**src/rtl/alu_wb_if.sv**
```systemverilog
// Handshake and data bundle between the ALU, the writeback stage and the register file.
interface alu_wb_if #(parameter int DST_W = 3);
  logic             in_valid;
  logic             in_ready;
  logic [7:0]       in_result;
  logic [7:0]       in_flags;
  logic [DST_W-1:0] in_dst;
  logic             in_wr_flags;
  logic             flush;
  logic             out_valid;
  logic             out_ready;
  logic [7:0]       out_result;
  logic [DST_W-1:0] out_dst;
  logic [7:0]       flags_q;
  logic [7:0]       commit_cnt;

  modport master (
    output in_valid, in_result, in_flags, in_dst, in_wr_flags, flush, out_ready,
    input  in_ready, out_valid, out_result, out_dst, flags_q, commit_cnt
  );

  modport slave (
    input  in_valid, in_result, in_flags, in_dst, in_wr_flags, flush, out_ready,
    output in_ready, out_valid, out_result, out_dst, flags_q, commit_cnt
  );
endinterface

```
**src/rtl/alu_writeback.sv**
```systemverilog
// Two-entry in-order writeback buffer with architectural flags register and commit counter.
// Optional macro ALU_WB_STICKY_OV_EN makes flags_q[5] a sticky overflow bit.
//
// state | meaning
// EMPTY | no buffered entries
// ONE   | head valid, tail free
// FULL  | head and tail valid, upstream stalled
module alu_writeback #(parameter int DST_W = 3) (
  input  logic   clk,
  input  logic   rst,
  alu_wb_if.slave bus
);
  typedef enum logic [1:0] {EMPTY = 2'd0, ONE = 2'd1, FULL = 2'd2} occ_t;

  occ_t             occ;
  logic [7:0]       head_result, tail_result;
  logic [DST_W-1:0] head_dst, tail_dst;
  logic [4:0]       head_flags, tail_flags;
  logic             head_wr, tail_wr;
  logic [7:0]       flags_r;
  logic [7:0]       cnt_r;
  logic             push, pop;
  logic             unused_flags_hi;

  // Upper flag bits are architecturally zero from the ALU.
  assign unused_flags_hi = ^bus.in_flags[7:5];

  assign bus.in_ready   = (occ != FULL);
  assign bus.out_valid  = (occ != EMPTY);
  assign bus.out_result = head_result;
  assign bus.out_dst    = head_dst;
  assign bus.flags_q    = flags_r;
  assign bus.commit_cnt = cnt_r;

  // A flush cancels both the push and the commit of the same cycle.
  assign push = bus.in_valid && bus.in_ready && !bus.flush;
  assign pop  = bus.out_valid && bus.out_ready && !bus.flush;

  always_ff @(posedge clk) begin
    if (rst) begin
      occ         <= EMPTY;
      head_result <= '0;
      head_dst    <= '0;
      head_flags  <= '0;
      head_wr     <= 1'b0;
      tail_result <= '0;
      tail_dst    <= '0;
      tail_flags  <= '0;
      tail_wr     <= 1'b0;
      flags_r     <= '0;
      cnt_r       <= '0;
    end else begin
      if (bus.flush) begin
        occ <= EMPTY;
      end else begin
        case (occ)
          EMPTY: if (push) begin
            occ         <= ONE;
            head_result <= bus.in_result;
            head_dst    <= bus.in_dst;
            head_flags  <= bus.in_flags[4:0];
            head_wr     <= bus.in_wr_flags;
          end
          ONE: if (push && pop) begin
            head_result <= bus.in_result;
            head_dst    <= bus.in_dst;
            head_flags  <= bus.in_flags[4:0];
            head_wr     <= bus.in_wr_flags;
          end else if (push) begin
            occ         <= FULL;
            tail_result <= bus.in_result;
            tail_dst    <= bus.in_dst;
            tail_flags  <= bus.in_flags[4:0];
            tail_wr     <= bus.in_wr_flags;
          end else if (pop) begin
            occ <= EMPTY;
          end
          FULL: if (pop) begin
            occ         <= ONE;
            head_result <= tail_result;
            head_dst    <= tail_dst;
            head_flags  <= tail_flags;
            head_wr     <= tail_wr;
          end
          default: occ <= EMPTY;
        endcase
      end

      if (pop) begin
        cnt_r <= cnt_r + 8'd1;
        if (head_wr) begin
`ifdef ALU_WB_STICKY_OV_EN
          flags_r <= {2'b00, flags_r[5] | head_flags[2], head_flags};
`else
          flags_r <= {3'b000, head_flags};
`endif
        end
      end
    end
  end
endmodule

```
**src/flat_wrapper.sv**
```systemverilog
// flat-port wrapper written by rule: the top's interface ports become plain ports
module alu_writeback_flat 
#(parameter int DST_W = 3)
  (clk, rst, bus_in_valid, bus_in_result, bus_in_flags, bus_in_dst, bus_in_wr_flags, bus_flush, bus_out_ready, bus_in_ready, bus_out_valid, bus_out_result, bus_out_dst, bus_flags_q, bus_commit_cnt);
  alu_wb_if #(.DST_W(DST_W)) bus_i ();
  input  logic clk;
  input  logic rst;
  input wire logic [$bits(bus_i.in_valid)-1:0] bus_in_valid;
  input wire logic [$bits(bus_i.in_result)-1:0] bus_in_result;
  input wire logic [$bits(bus_i.in_flags)-1:0] bus_in_flags;
  input wire logic [$bits(bus_i.in_dst)-1:0] bus_in_dst;
  input wire logic [$bits(bus_i.in_wr_flags)-1:0] bus_in_wr_flags;
  input wire logic [$bits(bus_i.flush)-1:0] bus_flush;
  input wire logic [$bits(bus_i.out_ready)-1:0] bus_out_ready;
  output wire logic [$bits(bus_i.in_ready)-1:0] bus_in_ready;
  output wire logic [$bits(bus_i.out_valid)-1:0] bus_out_valid;
  output wire logic [$bits(bus_i.out_result)-1:0] bus_out_result;
  output wire logic [$bits(bus_i.out_dst)-1:0] bus_out_dst;
  output wire logic [$bits(bus_i.flags_q)-1:0] bus_flags_q;
  output wire logic [$bits(bus_i.commit_cnt)-1:0] bus_commit_cnt;
  assign bus_i.in_valid = bus_in_valid;
  assign bus_i.in_result = bus_in_result;
  assign bus_i.in_flags = bus_in_flags;
  assign bus_i.in_dst = bus_in_dst;
  assign bus_i.in_wr_flags = bus_in_wr_flags;
  assign bus_i.flush = bus_flush;
  assign bus_i.out_ready = bus_out_ready;
  assign bus_in_ready = bus_i.in_ready;
  assign bus_out_valid = bus_i.out_valid;
  assign bus_out_result = bus_i.out_result;
  assign bus_out_dst = bus_i.out_dst;
  assign bus_flags_q = bus_i.flags_q;
  assign bus_commit_cnt = bus_i.commit_cnt;
  alu_writeback #(.DST_W(DST_W)) u_core (.clk(clk), .rst(rst), .bus(bus_i));
endmodule
```
**config.mk**
```make
export PLATFORM = ihp-sg13g2
export DESIGN_NAME = alu_writeback_flat
export DESIGN_NICKNAME = d
export VERILOG_FILES = /design/src/rtl/alu_wb_if.sv /design/src/rtl/alu_writeback.sv /design/src/flat_wrapper.sv
export SDC_FILE = /design/constraint.sdc
export NUM_CORES = 1
export LEC_CHECK = 0
export ABC_AREA = 1
export BUFFER_PORTS_ARGS = -buffer_cell sg13g2_buf_2
export CORE_ASPECT_RATIO = 0.75
export CORE_MARGIN = 20
export CORE_UTILIZATION = 59
export CTS_CLUSTER_SIZE = 5
export DETAILED_ROUTE_END_ITERATION = 7
export GPL_ROUTABILITY_DRIVEN = 0
export MAX_ROUTING_LAYER = Metal4
export PLACE_DENSITY = 0.87
export SLEW_MARGIN = 20
export SYNTH_ARGS = -nofsm -noshare
export SYNTH_HDL_FRONTEND = slang
export SYNTH_SLANG_ARGS = --single-unit
```
**constraint.sdc**
```tcl
create_clock -name clk -period 2.5 [get_ports clk]
set_input_delay 0.25 -clock clk [delete_from_list [all_inputs] [get_ports clk]]
set_output_delay 0.25 -clock clk [all_outputs]
set_load 0.1 [all_outputs]
```
==> Word level (Yosys, flattened, before mapping) <==
Cells that the tools add are included.
{ "op_classes": {"n_reduce_logical": 14, "n_mux": 22, "n_eq_ne": 8, "bitwise_logic": 2, "addsub": 1} }
{ "op_table": {"columns": ["op", "count"], "rows": [
  ["$mux W8", 3],
  ["$pmux W8 S3", 1],
  ["$mux W5", 3],
  ["$pmux W5 S3", 1],
  ["$mux W2", 5],
  ["$mux W3", 3],
  ["$pmux W3 S3", 1],
  ["$add A8 B1 Y8 const B", 1],
  ["$reduce_and A4 Y1", 2],
  ["$ne A2 B1 Y1 const B", 3],
  ["$pmux W2 S3", 1],
  ["$logic_and A1 B1 Y1", 5],
  ["$reduce_and A5 Y1", 1],
  ["$ne A2 B2 Y1 const B", 2],
  ["$mux W1", 3],
  ["$ne A3 B1 Y1 const B", 1],
  ["$pmux W1 S3", 1],
  ["$reduce_bool A3 Y1", 1],
  ["$eq A2 B1 Y1 const B", 1],
  ["$eq A2 B2 Y1 const B", 1],
  ["$logic_not A2 Y1", 1],
  ["$not A1 Y1", 2],
  ["$reduce_and A2 Y1", 1],
  ["$reduce_bool A2 Y1", 1],
  ["2 further kinds", 2]
]} }
{ "word_totals": {"word_cells": 58, "register_bits": 49} }

==> Depth between registers and ports, before layout <==
Gate-level depths: netlist (run 1).
{ "depth": {"word_depth": 7, "ltp_mapped": 10, "ltp_nobuf": 8} }

==> Worst setup path after synthesis (run 1) <==
Ideal clock, no wire load.
{ "synth_path": {"path_type": "reg2reg", "startpoint": "reg u_core.cnt_r[0] (netlist: u_core.bus.commit_cnt[0])", "endpoint": "reg u_core.cnt_r[7] (netlist: u_core.bus.commit_cnt[7])", "arrival_ps": 1145, "slack_ps": 1234, "period_less_slack_ps": 1266, "path_stages_with_launch": 8, "path_buffers": 0, "cell_sequence": "dfrbpq_1 > nand2_1 > nor3_1 > nand3_1 > nor2b_2 > nand2_1 > nand2b_1 > nor2b_1"} }
{ "synth_via": {"elab_chain_cells": 1} }
{ "synth_lines": {"columns": ["element", "line_no", "rtl"], "rows": [
  ["start: declaration", "alu_writeback.sv:21", "logic [7:0] cnt_r;"],
  ["start signal: assignment", "alu_writeback.sv:90", "cnt_r <= cnt_r + 8'd1;"],
  ["$add A8 B1 Y8", "alu_writeback.sv:90", null]
]} }
Every way passes these cells.
A chain may end at the register's enable or synchronous reset.

==> Worst setup path after layout (run 1) <==
{ "layout_path": {"startpoint": "reg u_core.occ[0]", "endpoint": "reg u_core.tail_flags[4]"} }
{ "layout_via": {"elab_chain_cells": 6, "elab_cells_between_ends": 10, "classes_between": "eq/ne (2); bitwise (1); reduce/logical (7)"} }
{ "layout_lines": {"columns": ["element", "line_no", "rtl"], "rows": [
  ["start: declaration", "alu_writeback.sv:15", "occ_t occ;"],
  ["start signal: assignment", "alu_writeback.sv:41", "occ <= EMPTY;"],
  ["start signal: assignment", "alu_writeback.sv:54", "occ <= EMPTY;"],
  ["start signal: assignment", "alu_writeback.sv:58", "occ <= ONE;"],
  ["$ne A2 B2 Y1 or $reduce_bool A2 Y1 (tied branches)", "alu_writeback.sv:28, alu_writeback.sv:29", null],
  ["$logic_and A1 B1 Y1, on equally long branches (2 in a row)", "alu_writeback.sv:36, alu_writeback.sv:37", null],
  ["$logic_and A1 B1 Y1", "alu_writeback.sv:64", "ONE: if (push && pop) begin"],
  ["$not A1 Y1 (no source line)", null, null],
  ["$reduce_and A4 Y1 (no source line) *", null, null],
  ["end signal: assignment", "alu_writeback.sv:73", "tail_flags <= bus.in_flags[4:0];"],
  ["end: declaration", "alu_writeback.sv:18", "logic [4:0] head_flags, tail_flags;"]
]} }
Mark *: on every way between the ends. The rest lies on a longest branch, timed or not.

==> impl_metrics.json, run 1 <==
{
  "clk_pin_slew_ns": 0.05,
  "path_cells": "inv_4 -> nor2_2 -> nand3_1 -> buf_1 -> buf_1 -> buf_1 -> o21ai_1 -> a21oi_1",
  "grt_pass1_vias": 2111,
  "endpoint_kind": "register",
  "maxCapViolations": 0,
  "antenna_found_initial": 0,
  "fin_crit_sh": 0.545,
  "hold_path.class": "in -> reg",
  "power.density_mw_per_mm2": 302,
  "drt_iter0_markers": 90,
  "clockBufferDepth": 2,
  "status": "completed",
  "detail_route.wl_per_cell_um": 20.3,
  "setup_violations": 0,
  "dp_hpwl_um": 6520,
  "finalHoldViolations": 0,
  "rows": 19,
  "synthTopCellsByArea": "dfrbpq_1 55%, a21oi_1 12%, o21ai_1 5.4%",
  "critPathBufInv": 4,
  "path_common_cell": "buf_1",
  "dp.cells": 378,
  "peakVddDrop_mv": 2.26,
  "clock.fmax_mhz": 734,
  "layout.cells.non_filler": 394,
  "synth_top_area_cell": "dfrbpq_1",
  "die_w_um": 140,
  "nNetsFinal": 414,
  "p_switching_mw": 0.317,
  "cts_tree": "built",
  "io_buffers": 47,
  "post-route-util": 0.744,
  "syn_to_final_growth_pct": 21.0,
  "track_usage": 0.101,
  "netlist_instances": 279,
  "swShare": 0.198,
  "crit_path_max_incr_delay_ns": 0.23,
  "well_tap_count": 0,
  "vias": 2026,
  "worstPathArrival_ns": 1.47,
  "dr.pass1.iters": 4,
  "boundaryPins": 54,
  "p_int_mw": 1.29,
  "fp.dieH_um": 115,
  "finalClockSkew_ns": 0.00618,
  "tightest_slew_ns": 0.394,
  "yosysTopAreaCellShare": 0.547,
  "start_util": 0.615,
  "cts_resized": 0,
  "routed_via_density": 5.14,
  "start_kind": "register",
  "placed_area_mm2": 0.00514,
  "worstPathMaxFanout": 8,
  "slowest_stage": "dfrbpq_1",
  "drv_fanout": 0,
  "cts_inserted_buffers": 9,
  "cts.htree.levels": 3,
  "yosysSeqAreaShare": 0.547,
  "postSynthAreaPerCell_um2": 15.7,
  "slew_headroom": 0.843,
  "synth_cell_type_count": 23,
  "critPathTopFamily": "buffers and inverters",
  "period_needed_ns": 1.36,
  "design_area_mm2": 0.00531,
  "total_power_mw": 1.60,
  "leakage_nw": 140,
  "drive_gt1_frac": 0.195,
  "cts_root_buffer": "buf_4",
  "die_area_mm2": 0.0160,
  "yosys_warnings": 1,
  "power_frac_clock": 0.195,
  "fin_ws_ns": 1.14,
  "seqPwrFrac": 0.690,
  "core_area_mm2": 0.00714,
  "rsz0062_at_grt": "no",
  "antenna_cells": 0,
  "synth_area_mm2": 0.00439,
  "path_class": "reg -> reg",
  "fin_tns_setup_ns": 0,
  "drv_slew": 0,
  "grt_pass1_wl_um": 12800,
  "ant_nets": 0,
  "drc_errors": 0,
  "cts_setup_buffers": 0,
  "grt_max_degree": 9,
  "timing.hold.ws_ns": 0.190,
  "combPwrFrac": 0.115,
  "post-place-ws_ns": 1.05,
  "cts_sinks": 49,
  "cts_hold_buf": 0,
  "routed_wl_um": 8010,
  "crit_required_ns": 2.61,
  "clock_latency_ns": 0.23,
  "grt-ovfl-total": 0,
  "synth-seq-cells": 49
}
cell type report:
class,count,area [µm²]
inverters,34,198
multi-input cells,173,1570
clock inverters,7,38.1
tie cells,52,377
fillers,330,1820
repair buffers,70,593
clock buffers,9,131
flip-flops and latches,49,2400
cells in the mapped netlist:
cell	count
nand2_1	6
inv_2	1
nor2_1	24
a21oi_1	60
buf_1	15
o21ai_1	26
nand2b_1	1
buf_8	2
a221oi_1	1
nor2b_1	10
inv_4	2
a22oi_1	1
buf_4	2
nor2_2	2
tiehi	1
dfrbpq_1	49
buf_2	2
nor2b_2	11
nand3_1	3
inv_1	31
tielo	1
nand2_2	5
nor3_1	23
registers in the layout (all words and copies together), names as in the netlist:
| name | count |
|---|---|
| u_core.tail_dst | 3 |
| u_core.bus.commit_cnt | 8 |
| u_core.bus.flags_q | 5 |
| u_core.bus.out_dst | 3 |
| u_core.head_flags | 5 |
| u_core.bus.out_result | 8 |
| u_core.tail_flags | 5 |
| u_core.occ | 2 |
| u_core.head_wr | 1 |
| u_core.tail_result | 8 |
| u_core.tail_wr | 1 |
cell families after synthesis:
family	share of synthesized area
AOI/OAI and AO/OA	0.183
buffers and inverters	0.0913
DFF	0.547
other	0.00331
and+or+nand+nor	0.175
power by group through the flow:
stage                     clock network (mW)  registers, mW  logic, mW
after global routing                   0.353           1.10      0.199
after CTS                              0.323           1.10      0.184
final                                  0.313           1.10      0.184
after global placement                     0           1.12      0.179
after floorplan                            0           1.17     0.0869
after detailed placement                   0           1.12      0.183
worst paths after layout:
check                               to            startpoint  cells past startpoint  slack, ns
setup / recovery  u_core.tail_flags[4]         u_core.occ[0]                      8       1.14
setup reg to reg  u_core.tail_flags[4]         u_core.occ[0]                      8       1.14
hold / removal           u_core.occ[1]         bus_out_ready                      2       0.19
hold reg to reg   u_core.head_flags[0]  u_core.head_flags[0]                      2       0.29
layer usage:
| metal | routed length [µm] | GRT usage | vias to the layer above |
|---|---|---|---|
| Metal2 | 4360 | 0.197 | 869 |
| Metal5 | 0 | - | - |
| Metal3 | 3390 | 0.105 | 31 |
| Metal4 | 264 | 0.00123 | 0 |
| Metal1 | - | - | 1126 |
placed cells by master (no fill, tap or decap):
master,synthesis,final
a21oi_1,60,60
dfrbpq_1,49,49
tiehi,1,49
buf_2,2,47
inv_1,31,38
o21ai_1,26,26
nor2_1,24,24
nor3_1,23,23
buf_1,15,23
nor2b_2,11,11
nor2b_1,10,10
buf_4,2,9
nand2_1,6,6
nand2_2,5,5
nand3_1,3,3
tielo,1,3
inv_4,2,2
nor2_2,2,2
a22oi_1,1,1
inv_2,1,1
a221oi_1,1,1
nand2b_1,1,1
Note: power is estimated with default switching activity, not from simulation.
==> run 2, diff against run 1 <==
- CORE_UTILIZATION: 59 -> 55
- PLACE_DENSITY: 0.87 -> 0.82
- clock period: 2.5 -> 1.41 ns (I/O delays scaled with it)
==> impl_metrics.json, run 2 (synthesis results as in run 1) <==
{
  "status": "completed",
  "slew_headroom": 0.876,
  "drive_gt1_frac": 0.198,
  "worstPathArrival_ns": 1.35,
  "crit_required_ns": 1.50,
  "vias": 2003,
  "endpoint_kind": "register",
  "startpoint": "u_core.occ[0]",
  "routed_wl_um": 7790,
  "clk_pin_slew_ns": 0.05,
  "rsz0062_at_grt": "no",
  "drv_fanout": 0,
  "cts_setup_buffers": 0,
  "period_needed_ns": 1.25,
  "cts_root_buffer": "buf_4",
  "cts_sinks": 49,
  "fp.dieH_um": 117,
  "path_class": "reg -> reg",
  "grt_max_degree": 9,
  "setup_violations": 0,
  "grt_pass1_vias": 2117,
  "drv_slew": 0,
  "fin_tns_setup_ns": 0,
  "post-route-util": 0.725,
  "grt-ovfl-total": 0,
  "antenna_cells": 0,
  "routed_via_density": 5.03,
  "syn_to_final_growth_pct": 21.7,
  "die_w_um": 143,
  "peakVddDrop_mv": 5.21,
  "drc_errors": 0,
  "well_tap_count": 0,
  "die_area_mm2": 0.0168,
  "boundaryPins": 54,
  "nNetsFinal": 418,
  "rows": 19,
  "worstPathMaxFanout": 8,
  "final_cell_mix": "60 x a21oi_1, 49 x buf_2, 49 x dfrbpq_1, 49 x tiehi, 38 x inv_1",
  "antenna_found_initial": 0,
  "hp-start": "bus_out_ready",
  "dr.pass1.iters": 4,
  "hold_path.class": "in -> reg",
  "layout_commonest_cell": "a21oi_1",
  "core_area_mm2": 0.00738,
  "dp_hpwl_um": 6290,
  "io_buffers": 47,
  "clock_latency_ns": 0.23,
  "power.density_mw_per_mm2": 532,
  "grt_pass1_wl_um": 12800,
  "start_util": 0.595,
  "start_kind": "register",
  "cts_resized": 0,
  "cts_hold_buf": 0,
  "track_usage": 0.0935,
  "detail_route.wl_per_cell_um": 19.6,
  "finalClockSkew_ns": 0.00407,
  "tightest_slew_ns": 0.311,
  "maxCapViolations": 0,
  "fin_crit_sh": 0.888,
  "clockBufferDepth": 2,
  "leakage_nw": 151,
  "drt_iter0_markers": 79,
  "cts_tree": "built",
  "cts_inserted_buffers": 9,
  "finalHoldViolations": 0,
  "cts.htree.levels": 3,
  "clock.fmax_mhz": 798,
  "worstReg2RegStart": "u_core.occ[0]",
  "ant_nets": 0
}
[run 2: cell types whose count changed in the layout (fill, tap and decap cells not counted), sizes merged]
| cell | before | now |
|---|---|---|
| buf | 79 | 83 |
[run 2: metal layers]
metal,wire (µm),track usage
Metal4,89,0
Metal5,0,-
Metal2,4270,0.165
Metal3,3430,0.111
[run 2: power breakdown]
part           internal [mW]  switching [mW]
combinational         0.0899           0.237
sequential              1.94          0.0173
clock                  0.250           0.307
total                   2.28           0.561
[run 2: final timing paths]
kind	to	slack, ns	cells after the start
worst min register to register	u_core.bus.out_result[1]	0.29	2
worst max register to register	u_core.head_flags[3]	0.16	8
worst min-delay path	u_core.occ[1]	0.08	2
worst max-delay path	u_core.head_flags[3]	0.16	8
[run 2: final cells by class]
| cell class | instances | area (µm²) |
|---|---|---|
| Inverter | 34 | 198 |
| Sequential cell | 49 | 2400 |
| Multi-Input combinational cell | 173 | 1570 |
| Clock buffer | 9 | 131 |
| Clock inverter | 7 | 38.1 |
| Tie cell | 52 | 377 |
| Timing Repair Buffer | 74 | 626 |
| Fill cell | 372 | 2030 |
[run 2: critical path, cell delays in order (launching register included)]
cell,delay [ns]
dfrbpq_1,0.22
inv_4,0.04
nor2_2,0.08
nand2_2,0.07
o21ai_1,0.18
buf_1,0.18
buf_2,0.15
a21oi_1,0.08
nor3_1,0.10
[run 2: stage by stage]
| stage | cells | worst slack (ns) | hold slack, ns | instance area (µm²) | total power, mW |
|---|---|---|---|---|---|
| finish | 398 | 0.157 | 0.0811 | 5350 | 2.84 |
| global route | 398 | 0.0401 | 0.0558 | 5350 | 2.95 |
| CTS | 398 | 0.170 | 0.0639 | 5350 | 2.86 |
| detailed placement | 382 | 0.197 | 0.277 | 5180 | 2.31 |
| global placement | 382 | 0.244 | 0.276 | 5180 | 2.30 |
| floorplan | 329 | 0.144 | 0.222 | 4750 | 2.24 |
==> run 3, diff against run 2 <==
- ABC_CLOCK_PERIOD_IN_PS: unset -> 1410
- CORE_ASPECT_RATIO: 0.75 -> 0.9
==> impl_metrics.json, run 3 (synthesis results as in run 1) <==
{
  "fin_tns_setup_ns": 0,
  "placed_area_mm2": 0.00517,
  "path_class": "reg -> out",
  "tightest_slew_ns": 0.331,
  "metal2_length_um": 4170,
  "worstPathMaxFanout": 7,
  "cts.htree.levels": 3,
  "die_area_mm2": 0.0167,
  "layout.cells.non_filler": 397,
  "dr.pass1.iters": 4,
  "cts_tree": "built",
  "drc_errors": 0,
  "cts_root_buffer": "buf_4",
  "rsz0062_at_grt": "no",
  "reg2reg_to": "u_core.bus.out_result[7]",
  "cts_inserted_buffers": 9,
  "top_layer": "Metal4",
  "n_fill_cell": 375,
  "cts_resized": 0,
  "power.density_mw_per_mm2": 534,
  "syn_to_final_growth_pct": 21.7,
  "hold_path.class": "in -> reg",
  "worstPathArrival_ns": 1.13,
  "drt_iter0_markers": 107,
  "period_needed_ns": 1.27,
  "slew_headroom": 0.868,
  "cts_sinks": 49,
  "r2r_cells": 8,
  "antenna_cells": 0,
  "drv_slew": 0,
  "core_area_mm2": 0.00743,
  "drv_fanout": 0,
  "setup_violations": 0,
  "cts_hold_buf": 0,
  "status": "completed",
  "maxCapViolations": 0,
  "peakVddDrop_mv": 3.92,
  "leakage_nw": 154,
  "io_buffers": 47,
  "rrSetupSlack_ns": 0.20,
  "detail_route.wl_per_cell_um": 18.8,
  "ant_nets": 0,
  "clk_pin_slew_ns": 0.05,
  "design_area_mm2": 0.00534,
  "drive_gt1_frac": 0.196,
  "vias": 1943,
  "well_tap_count": 0,
  "boundaryPins": 54,
  "layout_commonest_cell": "a21oi_1",
  "grt_pass1_vias": 2033,
  "track_usage": 0.0882,
  "rows": 21,
  "die_w_um": 134,
  "start_kind": "register",
  "cts_setup_buffers": 0,
  "grt_max_degree": 9,
  "fin_crit_sh": 0.898,
  "wl_metal3_um": 3270,
  "finalClockSkew_ns": 0.00919,
  "grt_pass1_wl_um": 11600,
  "finalHoldViolations": 0,
  "routed_wl_um": 7480,
  "post-route-util": 0.719,
  "dp.cells": 381,
  "antenna_found_initial": 0,
  "min_path_cells": 2,
  "metal4_length_um": 42,
  "worstReg2RegStart": "u_core.occ[0]",
  "start_util": 0.591,
  "whs_endpoint": "u_core.occ[1]",
  "crit_required_ns": 1.27,
  "hp-start": "bus_out_ready",
  "grt-ovfl-total": 0,
  "fp.dieH_um": 125,
  "final_cell_mix": "60 x a21oi_1, 49 x dfrbpq_1, 49 x tiehi",
  "routed_via_density": 4.89,
  "endpoint_kind": "output pin",
  "clock.fmax_mhz": 790,
  "dp_hpwl_um": 6130,
  "timing.hold.ws_ns": 0.0722,
  "clock_latency_ns": 0.23,
  "clockBufferDepth": 2,
  "nNetsFinal": 417
}
run 3: worst max-delay path: stages, from the launching register on:
cell and delay [ns]:
dfrbpq_1 0.23, inv_4 0.05, nand2_2 0.07, buf_1 0.15, buf_1 0.16, buf_2 0.25
run 3: through the flow:
stage | power (mW) | worst slack [ns]
after global placement | 2.30 | 0.260
after CTS | 2.86 | 0.109
after global routing | 2.93 | 0.0459
after detailed placement | 2.31 | 0.223
final | 2.85 | 0.144
after floorplan | 2.24 | 0.144
run 3: where the power goes:
| part | internal [mW] | total, mW | switching, mW |
|---|---|---|---|
| registers | 1.94 | 1.96 | 0.0166 |
| logic | 0.0894 | 0.329 | 0.239 |
| clock network | 0.250 | 0.564 | 0.313 |
run 3: cell type report:
cell class | instances | area, µm² | share of cell area
Clock buffer | 9 | 131 | 0.0245
Multi-Input combinational cell | 173 | 1570 | 0.295
Tie cell | 52 | 377 | 0.0707
Sequential cell | 49 | 2400 | 0.449
Inverter | 34 | 198 | 0.0370
Clock inverter | 7 | 38.1 | 0.00713
Timing Repair Buffer | 73 | 622 | 0.117
run 3: how the worst max path moves through the flow:
| stage | depth (start not counted) | to | start |
|---|---|---|---|
| after floorplan | 7 | u_core.bus.commit_cnt[7] | u_core.bus.commit_cnt[0] |
| after global placement | 7 | u_core.tail_flags[1] | u_core.occ[0] |
| after detailed placement | 8 | u_core.bus.out_result[7] | u_core.occ[0] |
| after CTS | 5 | bus_in_ready | u_core.occ[0] |
| after global routing | 5 | bus_in_ready | u_core.occ[0] |
| final | 5 | bus_in_ready | u_core.occ[0] |
run 3: per-layer routing:
| metal | global-route usage | up-vias |
|---|---|---|
| Metal5 | - | - |
| Metal4 | 0 | 0 |
| Metal3 | 0.0987 | 14 |
| Metal2 | 0.163 | 793 |
| Metal1 | - | 1136 |
